`config.mk`:
```
export PLATFORM = asap7
export DESIGN_NAME = clock_enable_bank
export DESIGN_NICKNAME = d
export VERILOG_FILES = /design/src/rtl/clock_enable_bank.sv
export SDC_FILE = /design/constraint.sdc
export NUM_CORES = 1
export LEC_CHECK = 0
export ABC_AREA = 1
export BUFFER_PORTS_ARGS = -buffer_cell BUFx2_ASAP7_75t_R
export CORE_MARGIN = 1
export CORE_UTILIZATION = 50
export CORNER = TC
export DETAILED_ROUTE_END_ITERATION = 8
export PLACE_DENSITY = 0.69
export REMOVE_ABC_BUFFERS = 1
export SLEW_MARGIN = 20
export SYNTH_ARGS = -nofsm -noshare
export SYNTH_HDL_FRONTEND = slang
export SYNTH_SLANG_ARGS = --single-unit
```
`constraint.sdc`:
```
# times in ps, capacitances in fF
create_clock -name clk -period 710 [get_ports clk]
set_input_delay 35.5 -clock clk [delete_from_list [all_inputs] [get_ports clk]]
set_output_delay 35.5 -clock clk [all_outputs]
set_load 5 [all_outputs]
```
`src/rtl/clock_enable_bank.sv`:
```
// Bank of independent programmable clock dividers. Each channel produces a near-50% square
// wave and a one-cycle enable strobe. A new divisor is held in a shadow register and takes effect at a period boundary.
module clock_enable_bank #(
  parameter int NUM_CH      = 4,
  parameter int DIV_W       = 26,
  parameter int DEFAULT_DIV = 50_000_000,
  parameter int SEL_W       = (NUM_CH <= 1) ? 1 : $clog2(NUM_CH)
) (
  input  logic              clk,
  input  logic              rst_n,
  input  logic [NUM_CH-1:0] ch_en,
  input  logic              sync_clr,
  input  logic              div_wr,
  input  logic [SEL_W-1:0]  div_sel,
  input  logic [DIV_W-1:0]  div_data,
  output logic [NUM_CH-1:0] div_pending,
  output logic              div_err,
  output logic [NUM_CH-1:0] clk_out,
  output logic [NUM_CH-1:0] ce_out
);

  localparam int SEL_N = 1 << SEL_W;

  // A select code is valid only if it addresses an existing channel.
  function automatic logic [SEL_N-1:0] sel_mask();
    logic [SEL_N-1:0] m;
    m = '0;
    for (int i = 0; i < SEL_N; i++) m[i] = (i < NUM_CH);
    return m;
  endfunction

  localparam logic [SEL_N-1:0] SEL_VALID = sel_mask();
  localparam logic [DIV_W-1:0] RST_DIV   = DIV_W'(DEFAULT_DIV);

  logic [DIV_W-1:0]  cnt_q    [NUM_CH];
  logic [DIV_W-1:0]  cnt_d    [NUM_CH];
  logic [DIV_W-1:0]  active_q [NUM_CH];
  logic [DIV_W-1:0]  active_d [NUM_CH];
  logic [DIV_W-1:0]  shadow_q [NUM_CH];
  logic [DIV_W-1:0]  shadow_d [NUM_CH];
  logic [NUM_CH-1:0] pend_q, pend_d;
  logic [NUM_CH-1:0] clk_q, clk_d;
  logic [NUM_CH-1:0] ce_q, ce_d;
  logic              err_q, err_d;

  logic wr_ok;
  logic run, wrap, apply, wr_hit;

  assign wr_ok = SEL_VALID[div_sel] && (div_data != '0);

  // NOTE: every variable written here gets a value on every pass, so no latch is inferred.
  always_comb begin
    err_d  = div_wr && !wr_ok;
    run    = 1'b0;
    wrap   = 1'b0;
    apply  = 1'b0;
    wr_hit = 1'b0;
    for (int i = 0; i < NUM_CH; i++) begin
      run    = ch_en[i] && !sync_clr;
      wrap   = run && (cnt_q[i] == active_q[i] - DIV_W'(1));
      apply  = sync_clr || !ch_en[i] || wrap;
      wr_hit = div_wr && wr_ok && (32'(div_sel) == i);
      // A write landing on the apply edge goes straight through to the active divisor.
      shadow_d[i] = wr_hit ? div_data : shadow_q[i];
      active_d[i] = apply ? shadow_d[i] : active_q[i];
      pend_d[i]   = apply ? 1'b0 : (pend_q[i] || wr_hit);
      cnt_d[i]    = (run && !wrap) ? cnt_q[i] + DIV_W'(1) : '0;
      ce_d[i]     = wrap;
      clk_d[i]    = run && (cnt_d[i] >= (active_d[i] >> 1));
    end
  end

  // NOTE: sequential state uses non-blocking assignments so all registers update together.
  // NOTE: the per-channel arrays are only NUM_CH words of flops, so they are reset like any other register.
  always_ff @(posedge clk or negedge rst_n) begin
    if (!rst_n) begin
      for (int i = 0; i < NUM_CH; i++) begin
        cnt_q[i]    <= '0;
        active_q[i] <= RST_DIV;
        shadow_q[i] <= RST_DIV;
      end
      pend_q <= '0;
      clk_q  <= '0;
      ce_q   <= '0;
      err_q  <= 1'b0;
    end else begin
      for (int i = 0; i < NUM_CH; i++) begin
        cnt_q[i]    <= cnt_d[i];
        active_q[i] <= active_d[i];
        shadow_q[i] <= shadow_d[i];
      end
      pend_q <= pend_d;
      clk_q  <= clk_d;
      ce_q   <= ce_d;
      err_q  <= err_d;
    end
  end

  assign div_pending = pend_q;
  assign div_err     = err_q;
  assign clk_out     = clk_q;
  assign ce_out      = ce_q;

endmodule
```
==> results by group, run 1 <==
STA
  • Fmax: 1530 MHz
  • Number of max-slew violations in the final report: 0
  • Post-route minimum period: 653 ps
  • TNS Setup: 0 ps
  • Smallest setup slack after layout: 56.7 ps
  • Number of endpoints with negative hold slack in the final report: 0
  • Setup repair after global routing missed its margin: no
  • Least-Margin Pin Slew: 250 ps
  • Final setup skew: 10.3 ps
  • Setup violations, final: 0
  • Relative slew slack: 0.219
  • Final critical-path share of the clock period: 0.920

Clock network
  • Maximum buffer depth of the clock tree: 3
  • Root Buffer: BUFx8_ASAP7_75t_R
  • Num CTS Buffers: 21
  • Clock latency on the worst-skew pair: 96 ps
  • Number of sinks driven by the clock tree: 325
  • Clock transition at the registers of the reported paths: 18 ps
  • Setup repair bufs after CTS: 0
  • TritonCTS clock tree: done
  • H-Tree Level Count: 1
  • Total of hold buffers inserted after clock tree synthesis: 65
  • Cells resized by post-CTS repair: 0

Setup path
  • Class of the most critical setup path: reg2reg
  • R2r setup slk: 57 ps
  • Type of destination of the critical path: flip-flop
  • Cell repeated most along the worst path: NAND2x1_ASAP7_75t_R
  • Data arrival time of the worst path: 727 ps
  • Largest driver fanout on the critical path: 40
  • Worst R2R Path Depth: 20
  • Cell chain of the critical path: NAND2x1 -> NOR2x1 -> NAND2x1 -> NOR2x2 -> NAND3x1 -> XNOR2x2 -> NAND2x1 -> NOR2x1 -> NAND2x1 -> NOR2x1 -> AOI21x1 -> BUFx6f -> NAND2x1 -> INVx1 -> XOR2x2 -> NOR2x1 -> NAND2x1 -> OAI21x1 -> NAND2x1 -> AOI21x1
  • Source of the worst register-to-register timing path: active_q[78]$_DFFE_PN0P_
  • Kind of start point of the critical path: flip-flop
  • Worst reg2reg path endpoint: clk_out[0]$_DFF_PN0_
  • Worst path required time: 784 ps
  • Worst-path cell with the longest stage delay: DFFASRHQNx1_ASAP7_75t_R
  • Delay of the slowest cell on the worst path: 77 ps

Cells and area
  • Top library cells by usage in the layout, fill and taps aside: NAND2x1_ASAP7_75t_R (608), NOR2x1_ASAP7_75t_R (502), INVx1_ASAP7_75t_R (470), DFFASRHQNx1_ASAP7_75t_R (325), TIEHIx1_ASAP7_75t_R (325)
  • # fillers: 4359
  • Most frequent standard cell in the layout excluding fill and tap cells: NAND2x1_ASAP7_75t_R
  • Synth-to-Final Area Change: 8.56%
  • Number of antenna cells inserted: 0
  • Share of final-layout standard cells stronger than drive strength 1: 0.172
  • Area taken by flip-flops and latches: 123 µm²
  • Nets: 3570
  • Area of all placed cells without fillers: 423 µm²
  • Total area of multi-input combinational cells: 235 µm²

Logic synthesis
  • Dominant register cell in the synthesized netlist: DFFASRHQNx1_ASAP7_75t_R
  • FF+latch count, synth: 325
  • Number of different library cells in the post-synthesis netlist: 36
  • Gate Count Post-Synth: 3156
  • Synthesis warning total: 1
  • Cell area after technology mapping: 389 µm²
  • Seq/Total Area, Yosys: 0.316
  • Mapped Avg Cell Area: 0.123 µm²
  • Synth async-reset ratio: 1.00

Routing
  • WL M4: 629 µm
  • M2 Wirelength: 3200 µm
  • First-pass detailed-route iteration total: 5
  • Number of DRC markers in iteration 0: 411
  • Post-DR wirelength/cell: 2.06 µm
  • Average via count per standard cell: 6.78
  • Total length of routed M3 wires: 3910 µm
  • Detailed-route DRC error count: 0
  • Number of routed nets with antenna violations: 0
  • Via count: 25800
  • Wire length after detailed routing: 7850 µm

Run status
  • Status: finished, final reports clean

Place
  • Number of buffers added on ports: 48
  • Pre-CTS setup slack: 73.3 ps
  • HPWL reported at the end of detailed placement: 5880 µm
  • DP Area: 409 µm²
  • Routability Congestion: 0.594

Floorplan
  • IO Pins: 49
  • Area enclosed by the die boundary: 894 µm²
  • Die W: 29.9 µm
  • Core area: 775 µm²
  • Chip height: 29.9 µm
  • Std cell rows: 103
  • Initial core utilization: 0.502

GRT
  • Total routing usage reported by global routing: 0.106
  • Via count of the first global-routing pass: 23000
  • Maximum number of pins on one net before global-route repair: 115
  • GRT Residual Overflow: 0
  • First-pass GRT wire length: 12200 µm

Power
  • Maximum vdd ir drop: 2150 µV
  • P per Cell Area: 3650 nW/µm²
  • Static leakage: 283 nW

Min path
  • Worst hold path type: in2async

Flow run
  • Max cap viols: 0
==> where the power goes <==
group / internal [mW] / leakage [nW] / switching (mW) / total (mW)
clock: 0.221 / 12.3 / 0.210 / 0.431
sequential: 0.477 / 53.7 / 0.0735 / 0.551
combinational: 0.229 / 217 / 0.330 / 0.560
total: 0.927 / 283 / 0.614 / 1.54
==> per-stage QoR <==
step / util / cells / power (mW) / hold slack [ps]
global route: 0.545 / 3807 / 1.60 / 0.261
CTS: 0.545 / 3805 / 1.55 / 0.331
finish: 0.545 / 3807 / 1.54 / 2.28
detailed placement: 0.527 / 3702 / 1.11 / 41.6
global placement: 0.527 / 3702 / 1.11 / 41.7
floorplan: - / 3364 / 1.03 / 8.83
==> layout make-up <==
class / count / share of cell area
tie cells: 325 / 0.0336
well taps: 258 / 0.0178
multi-input cells: 2237 / 0.557
inverters: 477 / 0.0496
clock buffers: 29 / 0.0173
flip-flops and latches: 325 / 0.291
repair buffers: 147 / 0.0296
clock inverters: 9 / 0.00362
==> worst max path at each step <==
stage / startpoint / to / slack [ps] / cells past startpoint
3_3_place_gp: active_q[78]$_DFFE_PN0P_ / clk_out[0]$_DFF_PN0_ / 77 / 20
2_1_floorplan: active_q[0]$_DFFE_PN0P_ / clk_out[3]$_DFF_PN0_ / -174 / 19
3_5_place_dp: active_q[78]$_DFFE_PN0P_ / clk_out[0]$_DFF_PN0_ / 73 / 21
6_report: active_q[78]$_DFFE_PN0P_ / clk_out[0]$_DFF_PN0_ / 57 / 20
4_1_cts: active_q[78]$_DFFE_PN0P_ / clk_out[0]$_DFF_PN0_ / 74 / 20
5_1_grt: active_q[78]$_DFFE_PN0P_ / clk_out[0]$_DFF_PN0_ / 32 / 20
==> cells in the mapped netlist (2+ instances only) <==
library cell	n	area (µm²)
AND2x2_ASAP7_75t_R	105	9.19
AOI211x1_ASAP7_75t_R	5	0.875
NAND2x1_ASAP7_75t_R	608	53.2
OA211x2_ASAP7_75t_R	2	0.233
AND5x1_ASAP7_75t_R	12	1.40
AO21x1_ASAP7_75t_R	125	10.9
AOI22x1_ASAP7_75t_R	10	1.46
NOR2x1_ASAP7_75t_R	502	43.9
NAND3x1_ASAP7_75t_R	79	12.7
OR4x1_ASAP7_75t_R	12	1.22
INVx1_ASAP7_75t_R	470	20.6
OR5x1_ASAP7_75t_R	4	0.467
OAI21x1_ASAP7_75t_R	191	22.3
XOR2x2_ASAP7_75t_R	174	27.9
OA21x2_ASAP7_75t_R	45	4.59
AND4x1_ASAP7_75t_R	11	1.12
AND3x1_ASAP7_75t_R	47	4.11
BUFx4f_ASAP7_75t_R	5	0.583
INVx2_ASAP7_75t_R	7	0.408
MAJx2_ASAP7_75t_R	2	0.262
OR2x2_ASAP7_75t_R	15	1.31
BUFx3_ASAP7_75t_R	25	2.19
NOR3x1_ASAP7_75t_R	41	6.58
AOI21x1_ASAP7_75t_R	150	17.5
OAI22x1_ASAP7_75t_R	3	0.437
BUFx2_ASAP7_75t_R	78	5.69
NOR3x2_ASAP7_75t_R	2	0.583
NOR2x2_ASAP7_75t_R	6	0.875
OR3x1_ASAP7_75t_R	17	1.49
DFFASRHQNx1_ASAP7_75t_R	325	123
NAND2x2_ASAP7_75t_R	16	2.33
XNOR2x2_ASAP7_75t_R	52	8.34
BUFx6f_ASAP7_75t_R	7	1.02
==> worst max-delay path: cells and delay by family (launching register included) <==
kind,cells,cell delay (ps)
AOI/OAI and AO/OA,3,70
and+or+nand+nor,13,303
DFF,1,77
xor gates and xnor gates,2,74
buffers and inverters,2,66
==> state kept, by name, indices dropped and copies added, names as in the netlist <==
signal,count
active_q,104
cnt_q,104
shadow_q,104
ce_out,4
clk_out,4
div_pending,4
div_err,1
==> cell families (layout without fill, tap and decap cells) <==
group	count (synthesis)	after routing	synth area share
AOI/OAI and AO/OA	532	532	0.150
xor gates and xnor gates	226	226	0.0931
adders and majority gates	2	2	0.000674
buffers and inverters	593	662	0.0789
DFF	325	325	0.316
other	1	325	0.000112
and+or+nand+nor	1477	1477	0.361
==> routing by layer <==
| metal | global-route usage | part of all wire | up-vias |
|---|---|---|---|
| M6 | 0 | 0 | 0 |
| M3 | 0.223 | 0.50 | 1073 |
| M2 | 0.269 | 0.41 | 14500 |
| M1 | - | - | 10200 |
| M5 | 0.0114 | 0.013 | 0 |
| M7 | 0 | 0 | - |
| M4 | 0.0113 | 0.080 | 76 |
(Power assumes the default switching activity.)
==> inputs of run 2 (changes only) <==
CTS_CLUSTER_SIZE = 30   (was default)
PLACE_DENSITY = 0.72   (was 0.69)
clock period = 590 ps   (was 710 ps; I/O delays follow)
==> run 2 against run 1 <==
  * Via count grew 4.1%
  * Sequential share of layout area fell by 0.99 points
  * Core utilization is 1.9 points higher
  * Register-to-register slack got worse by 52 ps
  * Wire length is 6.3% higher
  * Largest cell class unchanged
  * Highest routed layer unchanged
==> results by group, run 2 (synthesis results as in run 1) <==
Cells and area
  • Synth-to-Final Area Change: 12.4%
  • Final design utilization: 0.565 (+0.0192)
  • Area of all placed cells without fillers: 438 µm² (+3.5%)
  • Number of antenna cells inserted: 0 (unchanged)
  • Number of cells in the finished layout apart from fillers: 3945 (+3.6%)
  • Most frequent standard cell in the layout excluding fill and tap cells: NAND2x1_ASAP7_75t_R
  • Nets: 3709 (+3.9%)
  • Biggest regs: active_q (104), cnt_q (104), shadow_q (104)
  • Share of final-layout standard cells stronger than drive strength 1: 0.212 (+0.0397)
  • Top library cells by usage in the layout, fill and taps aside: NAND2x1_ASAP7_75t_R (590), NOR2x1_ASAP7_75t_R (492), INVx1_ASAP7_75t_R (468), DFFASRHQNx1_ASAP7_75t_R (325), TIEHIx1_ASAP7_75t_R (325)

Place
  • Number of buffers added on ports: 48 (unchanged)
  • Cell count after placement: 3794 (+2.5%)
  • DP Area: 417 µm² (+2.2%)
  • HPWL reported at the end of detailed placement: 6220 µm (+5.7%)
  • Pre-CTS setup slack: -10.4 ps (-83.6 ps)
  • Routability Congestion: 0.586 (-1.4%)

Power
  • Static leakage: 306 nW (+8.0%)
  • Maximum vdd ir drop: 3270 µV (+52%)
  • P per Cell Area: 4380 nW/µm² (+20%)

Flow run
  • Max cap viols: 0 (unchanged)

STA
  • Smallest setup slack after layout: 5.08 ps (-51.6 ps)
  • Number of endpoints with negative hold slack in the final report: 0 (unchanged)
  • Final setup skew: 10.0 ps (-0.249 ps)
  • Relative slew slack: 0.268 (+0.0491)
  • Post-route minimum period: 585 ps (-68.4 ps)
  • Setup violations, final: 0 (unchanged)
  • Hold slack: 4.89 ps (+2.60 ps)
  • Final critical-path share of the clock period: 0.991 (+0.0712)
  • Fmax: 1710 MHz (+12%)
  • Number of max-slew violations in the final report: 0 (unchanged)
  • Least-Margin Pin Slew: 234 ps (-15.7 ps)

Clock network
  • TritonCTS clock tree: done
  • Number of sinks driven by the clock tree: 325 (unchanged)
  • Clock transition at the registers of the reported paths: 18 ps (about the same)
  • Root Buffer: BUFx8_ASAP7_75t_R
  • Clock latency on the worst-skew pair: 95 ps (about the same)
  • H-Tree Level Count: 1 (unchanged)
  • Num CTS Buffers: 20 (-4.8%)
  • Maximum buffer depth of the clock tree: 3 (unchanged)

Routing
  • Average via count per standard cell: 6.81 (+0.46%)
  • Wire length after detailed routing: 8340 µm (+6.3%)
  • Number of routed nets with antenna violations: 0 (unchanged)
  • Number of DRC markers in iteration 0: 468 (+14%)
  • Detailed-route DRC error count: 0 (unchanged)
  • Post-DR wirelength/cell: 2.11 µm (+2.6%)
  • First-pass detailed-route iteration total: 4 (-1)
  • Via count: 26900 (+4.1%)

Setup path
  • Largest driver fanout on the critical path: 34 (-15%)
  • Startpoint of the worst setup timing path: active_q[90]$_DFF_PN1_
  • Worst-path cell with the longest stage delay: DFFASRHQNx1_ASAP7_75t_R
  • Bufs and invs on worst path: 3 (+1)
  • Total stage count of the critical path: 23 (+15%)
  • Data arrival time of the worst path: 655 ps (-73 ps)
  • Type of destination of the critical path: flip-flop
  • Worst path required time: 660 ps (-124 ps)
  • Kind of start point of the critical path: flip-flop
  • Cell repeated most along the worst path: NOR2x1_ASAP7_75t_R
  • CP delay by family, top: simple AND/OR/NAND/NOR gates
  • Cell chain of the critical path: NAND2x2 -> NOR2x1 -> NAND2x2 -> NOR2x2 -> BUFx3 -> NAND3x1 -> AOI21x1 -> NOR2x1 -> NAND2x1 -> NOR2x1 -> NAND2x1 -> OAI21x1 -> BUFx10 -> NOR2x1 -> AOI21x1 -> NOR2x1 -> NOR2x1 -> INVx1 -> NOR2x1 -> NAND2x1 -> NOR2x1 -> NAND2x1 -> AOI21x1
  • Class of the most critical setup path: reg2reg
  • Source of the worst register-to-register timing path: active_q[90]$_DFF_PN1_
  • R2r setup slk: 5 ps (-52 ps)
  • Worst R2R Path Depth: 23 (+15%)
  • Worst reg2reg path endpoint: clk_out[0]$_DFF_PN0_
  • Endpoint of the worst setup timing path: clk_out[0]$_DFF_PN0_
  • Delay of the slowest cell on the worst path: 79 ps (+2 ps)

Run status
  • Status: finished, final reports clean

Floorplan
  • Initial core utilization: 0.502 (unchanged)
  • Core area: 775 µm² (unchanged)
  • Std cell rows: 103 (unchanged)
  • IO Pins: 49 (unchanged)
  • Chip height: 29.9 µm (unchanged)
  • Area enclosed by the die boundary: 894 µm² (unchanged)
  • Die W: 29.9 µm (unchanged)

GRT
  • Via count of the first global-routing pass: 23900 (+3.7%)
  • Total routing usage reported by global routing: 0.111 (+0.00460)
  • First-pass GRT wire length: 12700 µm (+4.0%)
  • GRT Residual Overflow: 0 (unchanged)
  • Maximum number of pins on one net before global-route repair: 86 (-25%)

Min path
  • Worst hold path type: in2reg
run 2: worst min-delay path, delay by kind of cell:
kind                   cells  cell delay, ps
AO/OA/AOI/OAI              1              11
buffers and inverters      3              50
AND/OR/NAND/NOR            1              21
run 2: layer usage:
layer / routed length [µm] / part of all wire / global-route usage
M4: 814 / 0.098 / 0.0129
M5: 115 / 0.014 / 0.0123
M3: 4210 / 0.51 / 0.235
M7: 0 / 0 / 0
M6: 0 / 0 / 0
M2: 3200 / 0.38 / 0.277
run 2: repair_timing:
action,4_1_cts,5_1_grt
hold buffers,65,4
pin swaps,0,12
endpoints found under the setup margin,1,4
gates cloned,0,2
hold endpoints to repair,200,4
setup buffers,0,45
run 2: worst min-delay path by stage:
| stage | slack (ps) | endpoint | cells after the start | from |
|---|---|---|---|---|
| 2_1_floorplan | 3 | active_q[100]$_DFF_PN1_ | 0 | rst_n |
| 3_3_place_gp | 55 | active_q[16]$_DFF_PN0_ | 1 | rst_n |
| 3_5_place_dp | 55 | cnt_q[16]$_DFF_PN0_ | 1 | rst_n |
| 4_1_cts | 0.1 | shadow_q[13]$_DFF_PN1_ | 4 | div_data[13] |
| 5_1_grt | 0.4 | shadow_q[97]$_DFF_PN1_ | 4 | div_data[19] |
| 6_report | 5 | clk_out[0]$_DFF_PN0_ | 5 | ch_en[0] |
run 2: stage by stage:
step,power (mW),setup TNS (ps)
6_report,1.92,0
5_1_grt,1.98,-2.56
4_1_cts,1.90,0
3_5_place_dp,1.38,-10.4
3_3_place_gp,1.37,-7.35
2_1_floorplan,1.24,-18901
run 2: final cells by class:
class | instances | area (µm²)
tie | 325 | 14.2
tap | 258 | 7.52
multi-input combinational | 2238 | 237
fill | 4282 | 337
clock inverter | 11 | 1.56
clock buffer | 25 | 7.06
sequential | 325 | 123
inverter | 477 | 21.0
timing repair buffer | 286 | 25.6
run 2: report_power, final:
group          leakage (nW)  switching (mW)  total [mW]  internal, mW
registers              53.7          0.0587       0.632         0.574
logic                   239           0.449       0.767         0.318
clock network          12.5           0.255       0.518         0.263
total                   306           0.762        1.92          1.15
==> inputs of run 3 (changes only) <==
CELL_PAD_IN_SITES_DETAIL_PLACEMENT = 0   (was default)
CELL_PAD_IN_SITES_GLOBAL_PLACEMENT = 1   (was default)
CORE_UTILIZATION = 46   (was 50)
PLACE_DENSITY = 0.8   (was 0.72)
==> run 3 against run 2 <==
  * First-iteration DRC count increased by 12%
  * Combinational power increased by 0.5%
  * Core utilization fell by 4.5 points
  * Highest routed layer unchanged
  * Largest cell class unchanged
==> results by group, run 3 (synthesis results as in run 1) <==
Routing
  • Number of routed nets with antenna violations: 0 (unchanged)
  • Wire length after detailed routing: 8490 µm (+1.8%)
  • Number of DRC markers in iteration 0: 525 (+12%)
  • Post-DR wirelength/cell: 2.15 µm (+1.5%)
  • Average via count per standard cell: 6.74 (-1.0%)
  • Via count: 26700 (-0.74%)
  • Detailed-route DRC error count: 0 (unchanged)
  • First-pass detailed-route iteration total: 5 (+1)

Setup path
  • Worst-path cell with the longest stage delay: DFFASRHQNx1_ASAP7_75t_R
  • Worst R2R Path Depth: 22 (-4.3%)
  • Cell repeated most along the worst path: NAND2x1_ASAP7_75t_R
  • Worst path required time: 668 ps (+8 ps)
  • Class of the most critical setup path: reg2reg
  • Kind of start point of the critical path: flip-flop
  • Data arrival time of the worst path: 649 ps (-6 ps)
  • Delay of the slowest cell on the worst path: 77 ps (about the same)
  • Bufs and invs on worst path: 2 (-1)
  • R2r setup slk: 19 ps (+14 ps)
  • Largest driver fanout on the critical path: 29 (-15%)
  • Type of destination of the critical path: flip-flop
  • CP delay by family, top: simple AND/OR/NAND/NOR gates
  • Worst reg2reg path endpoint: clk_out[3]$_DFF_PN0_
  • Source of the worst register-to-register timing path: active_q[9]$_DFF_PN0_
  • Cell chain of the critical path: NAND2x1 -> NOR2x1 -> NAND2x1 -> NOR2x2 -> NAND2x2 -> NOR2x1 -> OAI21x1 -> NAND2x1 -> NOR2x1 -> NAND2x1 -> NOR2x2 -> AOI21x1 -> BUFx12 -> NAND2x1 -> INVx2 -> NAND2x1 -> NAND2x1 -> NOR2x1 -> NAND2x1 -> NOR3x1 -> OAI21x1 -> AOI21x1

Cells and area
  • Number of antenna cells inserted: 0 (unchanged)
  • Nets: 3711 (+0.054%)
  • Most frequent standard cell in the layout excluding fill and tap cells: NAND2x1_ASAP7_75t_R
  • Biggest regs: active_q (104), cnt_q (104), shadow_q (104)
  • Synth-to-Final Area Change: 12.0%
  • Number of cells in the finished layout apart from fillers: 3957 (+0.30%)
  • Share of final-layout standard cells stronger than drive strength 1: 0.208 (-0.00337)
  • Top library cells by usage in the layout, fill and taps aside: NAND2x1_ASAP7_75t_R (597), NOR2x1_ASAP7_75t_R (495), INVx1_ASAP7_75t_R (470), DFFASRHQNx1_ASAP7_75t_R (325), TIEHIx1_ASAP7_75t_R (325)

Place
  • Routability Congestion: 0.590 (+0.80%)
  • Cell count after placement: 3817 (+0.61%)
  • Number of buffers added on ports: 48 (unchanged)
  • Pre-CTS setup slack: 4.99 ps (+15.3 ps)
  • HPWL reported at the end of detailed placement: 6440 µm (+3.7%)

Clock network
  • H-Tree Level Count: 1 (unchanged)
  • Num CTS Buffers: 21 (+5.0%)
  • TritonCTS clock tree: done
  • Clock latency on the worst-skew pair: 96 ps (about the same)
  • Maximum buffer depth of the clock tree: 3 (unchanged)
  • Number of sinks driven by the clock tree: 325 (unchanged)
  • Root Buffer: BUFx8_ASAP7_75t_R
  • Clock transition at the registers of the reported paths: 16 ps (-2 ps)

GRT
  • GRT Residual Overflow: 0 (unchanged)
  • Via count of the first global-routing pass: 23500 (-1.5%)
  • Total routing usage reported by global routing: 0.106 (-0.00505)
  • Maximum number of pins on one net before global-route repair: 88 (+2.3%)
  • First-pass GRT wire length: 13000 µm (+2.2%)

STA
  • Number of max-slew violations in the final report: 0 (unchanged)
  • Final setup skew: 9.31 ps (-0.697 ps)
  • Least-Margin Pin Slew: 207 ps (-26.7 ps)
  • Setup violations, final: 0 (unchanged)
  • Fmax: 1750 MHz (+2.4%)
  • Smallest setup slack after layout: 18.8 ps (+13.7 ps)
  • Final critical-path share of the clock period: 0.968 (-0.0233)
  • Post-route minimum period: 571 ps (-13.7 ps)
  • Number of endpoints with negative hold slack in the final report: 0 (unchanged)
  • Relative slew slack: 0.352 (+0.0835)
  • Setup repair after global routing missed its margin: yes

Min path
  • Hold Path Cell Cnt: 4 (-1)
  • End of the worst hold path: shadow_q[23]$_DFF_PN1_
  • Worst hold path type: in2reg
  • HP Start: div_data[23]

Power
  • P per Cell Area: 4400 nW/µm² (+0.37%)
  • Static leakage: 303 nW (-0.95%)
  • Post-route total power: 1.92 mW (about the same)
  • Maximum vdd ir drop: 2400 µV (-27%)

Floorplan
  • Chip height: 31.1 µm (+4.0%)
  • Die W: 31.1 µm (+4.0%)
  • Core area: 839 µm² (+8.3%)
  • Std cell rows: 107 (+3.9%)
  • Initial core utilization: 0.464 (-0.0386)
  • Area enclosed by the die boundary: 967 µm² (+8.1%)
  • IO Pins: 49 (unchanged)

Flow run
  • Max cap viols: 0 (unchanged)

Run status
  • Status: finished, final reports clean
==> run 3: changes by cell type in the layout (fill, tap and decap cells not counted), moves of 4 or more <==
| cell | delta |
|---|---|
| BUFx2_ASAP7_75t_R | +5 |
| BUFx3_ASAP7_75t_R | -4 |
| BUFx6f_ASAP7_75t_R | +4 |
| NAND2x1_ASAP7_75t_R | +7 |
| NAND2x2_ASAP7_75t_R | -7 |
==> run 3: timing repair <==
item | in CTS | in global routing
setup endpoints to repair | 0 | 4
setup buffers | 0 | 31
hold buffers | 71 | 0
endpoints found under the hold margin | 222 | 0
==> run 3: stage by stage <==
stage	TNS [ps]	hold slack (ps)	utilization	instance area (µm²)
6_report	0	5.26	0.520	436
5_1_grt	-5.06	0.259	0.520	436
4_1_cts	0	1.52	0.515	432
3_3_place_gp	0	57.1	0.499	419
2_1_floorplan	-18901	2.83	-	394
3_5_place_dp	0	57.4	0.499	419
==> run 3: worst max-delay path by stage <==
stage	slack, ps	startpoint	depth (start not counted)	endpoint
6_report	19	active_q[9]$_DFF_PN0_	22	clk_out[3]$_DFF_PN0_
5_1_grt	-3	active_q[26]$_DFFE_PN0P_	21	clk_out[2]$_DFF_PN0_
4_1_cts	5	active_q[26]$_DFFE_PN0P_	21	clk_out[2]$_DFF_PN0_
3_5_place_dp	5	active_q[34]$_DFF_PN0_	21	clk_out[2]$_DFF_PN0_
3_3_place_gp	13	active_q[34]$_DFF_PN0_	21	clk_out[2]$_DFF_PN0_
2_1_floorplan	-294	active_q[0]$_DFFE_PN0P_	19	clk_out[3]$_DFF_PN0_
==> run 3: routing by layer <==
layer | vias to the layer above | GRT usage | routed length, µm
M7 | - | 0 | 0
M6 | 0 | 0 | 0
M2 | 15100 | 0.266 | 3400
M1 | 10400 | - | -
M4 | 76 | 0.0116 | 684
M5 | 0 | 0.0114 | 109
M3 | 1100 | 0.223 | 4300
==> run 3: area by class of cell <==
type	instances	area (µm²)
Tap cell	268	7.81
Sequential cell	325	123
Clock buffer	28	7.30
Fill cell	4671	403
Tie cell	325	14.2
Inverter	477	21.0
Multi-Input combinational cell	2238	237
Timing Repair Buffer	287	25.2
Clock inverter	9	0.831
==> run 3: power by group <==
group | leakage (nW) | total [mW] | switching (mW) | internal (mW)
Combinational | 237 | 0.771 | 0.450 | 0.320
Sequential | 53.7 | 0.630 | 0.0554 | 0.574
Clock | 12.3 | 0.517 | 0.251 | 0.266
==> run 3: worst register-to-register path, stage by stage (launching register included) <==
cell	delay [ps]
DFFASRHQNx1_ASAP7_75t_R	77
NAND2x1_ASAP7_75t_R	32
NOR2x1_ASAP7_75t_R	27
NAND2x1_ASAP7_75t_R	26
NOR2x2_ASAP7_75t_R	31
NAND2x2_ASAP7_75t_R	23
NOR2x1_ASAP7_75t_R	19
OAI21x1_ASAP7_75t_R	27
NAND2x1_ASAP7_75t_R	15
NOR2x1_ASAP7_75t_R	13
NAND2x1_ASAP7_75t_R	14
NOR2x2_ASAP7_75t_R	14
AOI21x1_ASAP7_75t_R	19
BUFx12_ASAP7_75t_R	37
NAND2x1_ASAP7_75t_R	65
INVx2_ASAP7_75t_R	14
NAND2x1_ASAP7_75t_R	19
NAND2x1_ASAP7_75t_R	13
NOR2x1_ASAP7_75t_R	12
NAND2x1_ASAP7_75t_R	14
NOR3x1_ASAP7_75t_R	19
OAI21x1_ASAP7_75t_R	13
AOI21x1_ASAP7_75t_R	12
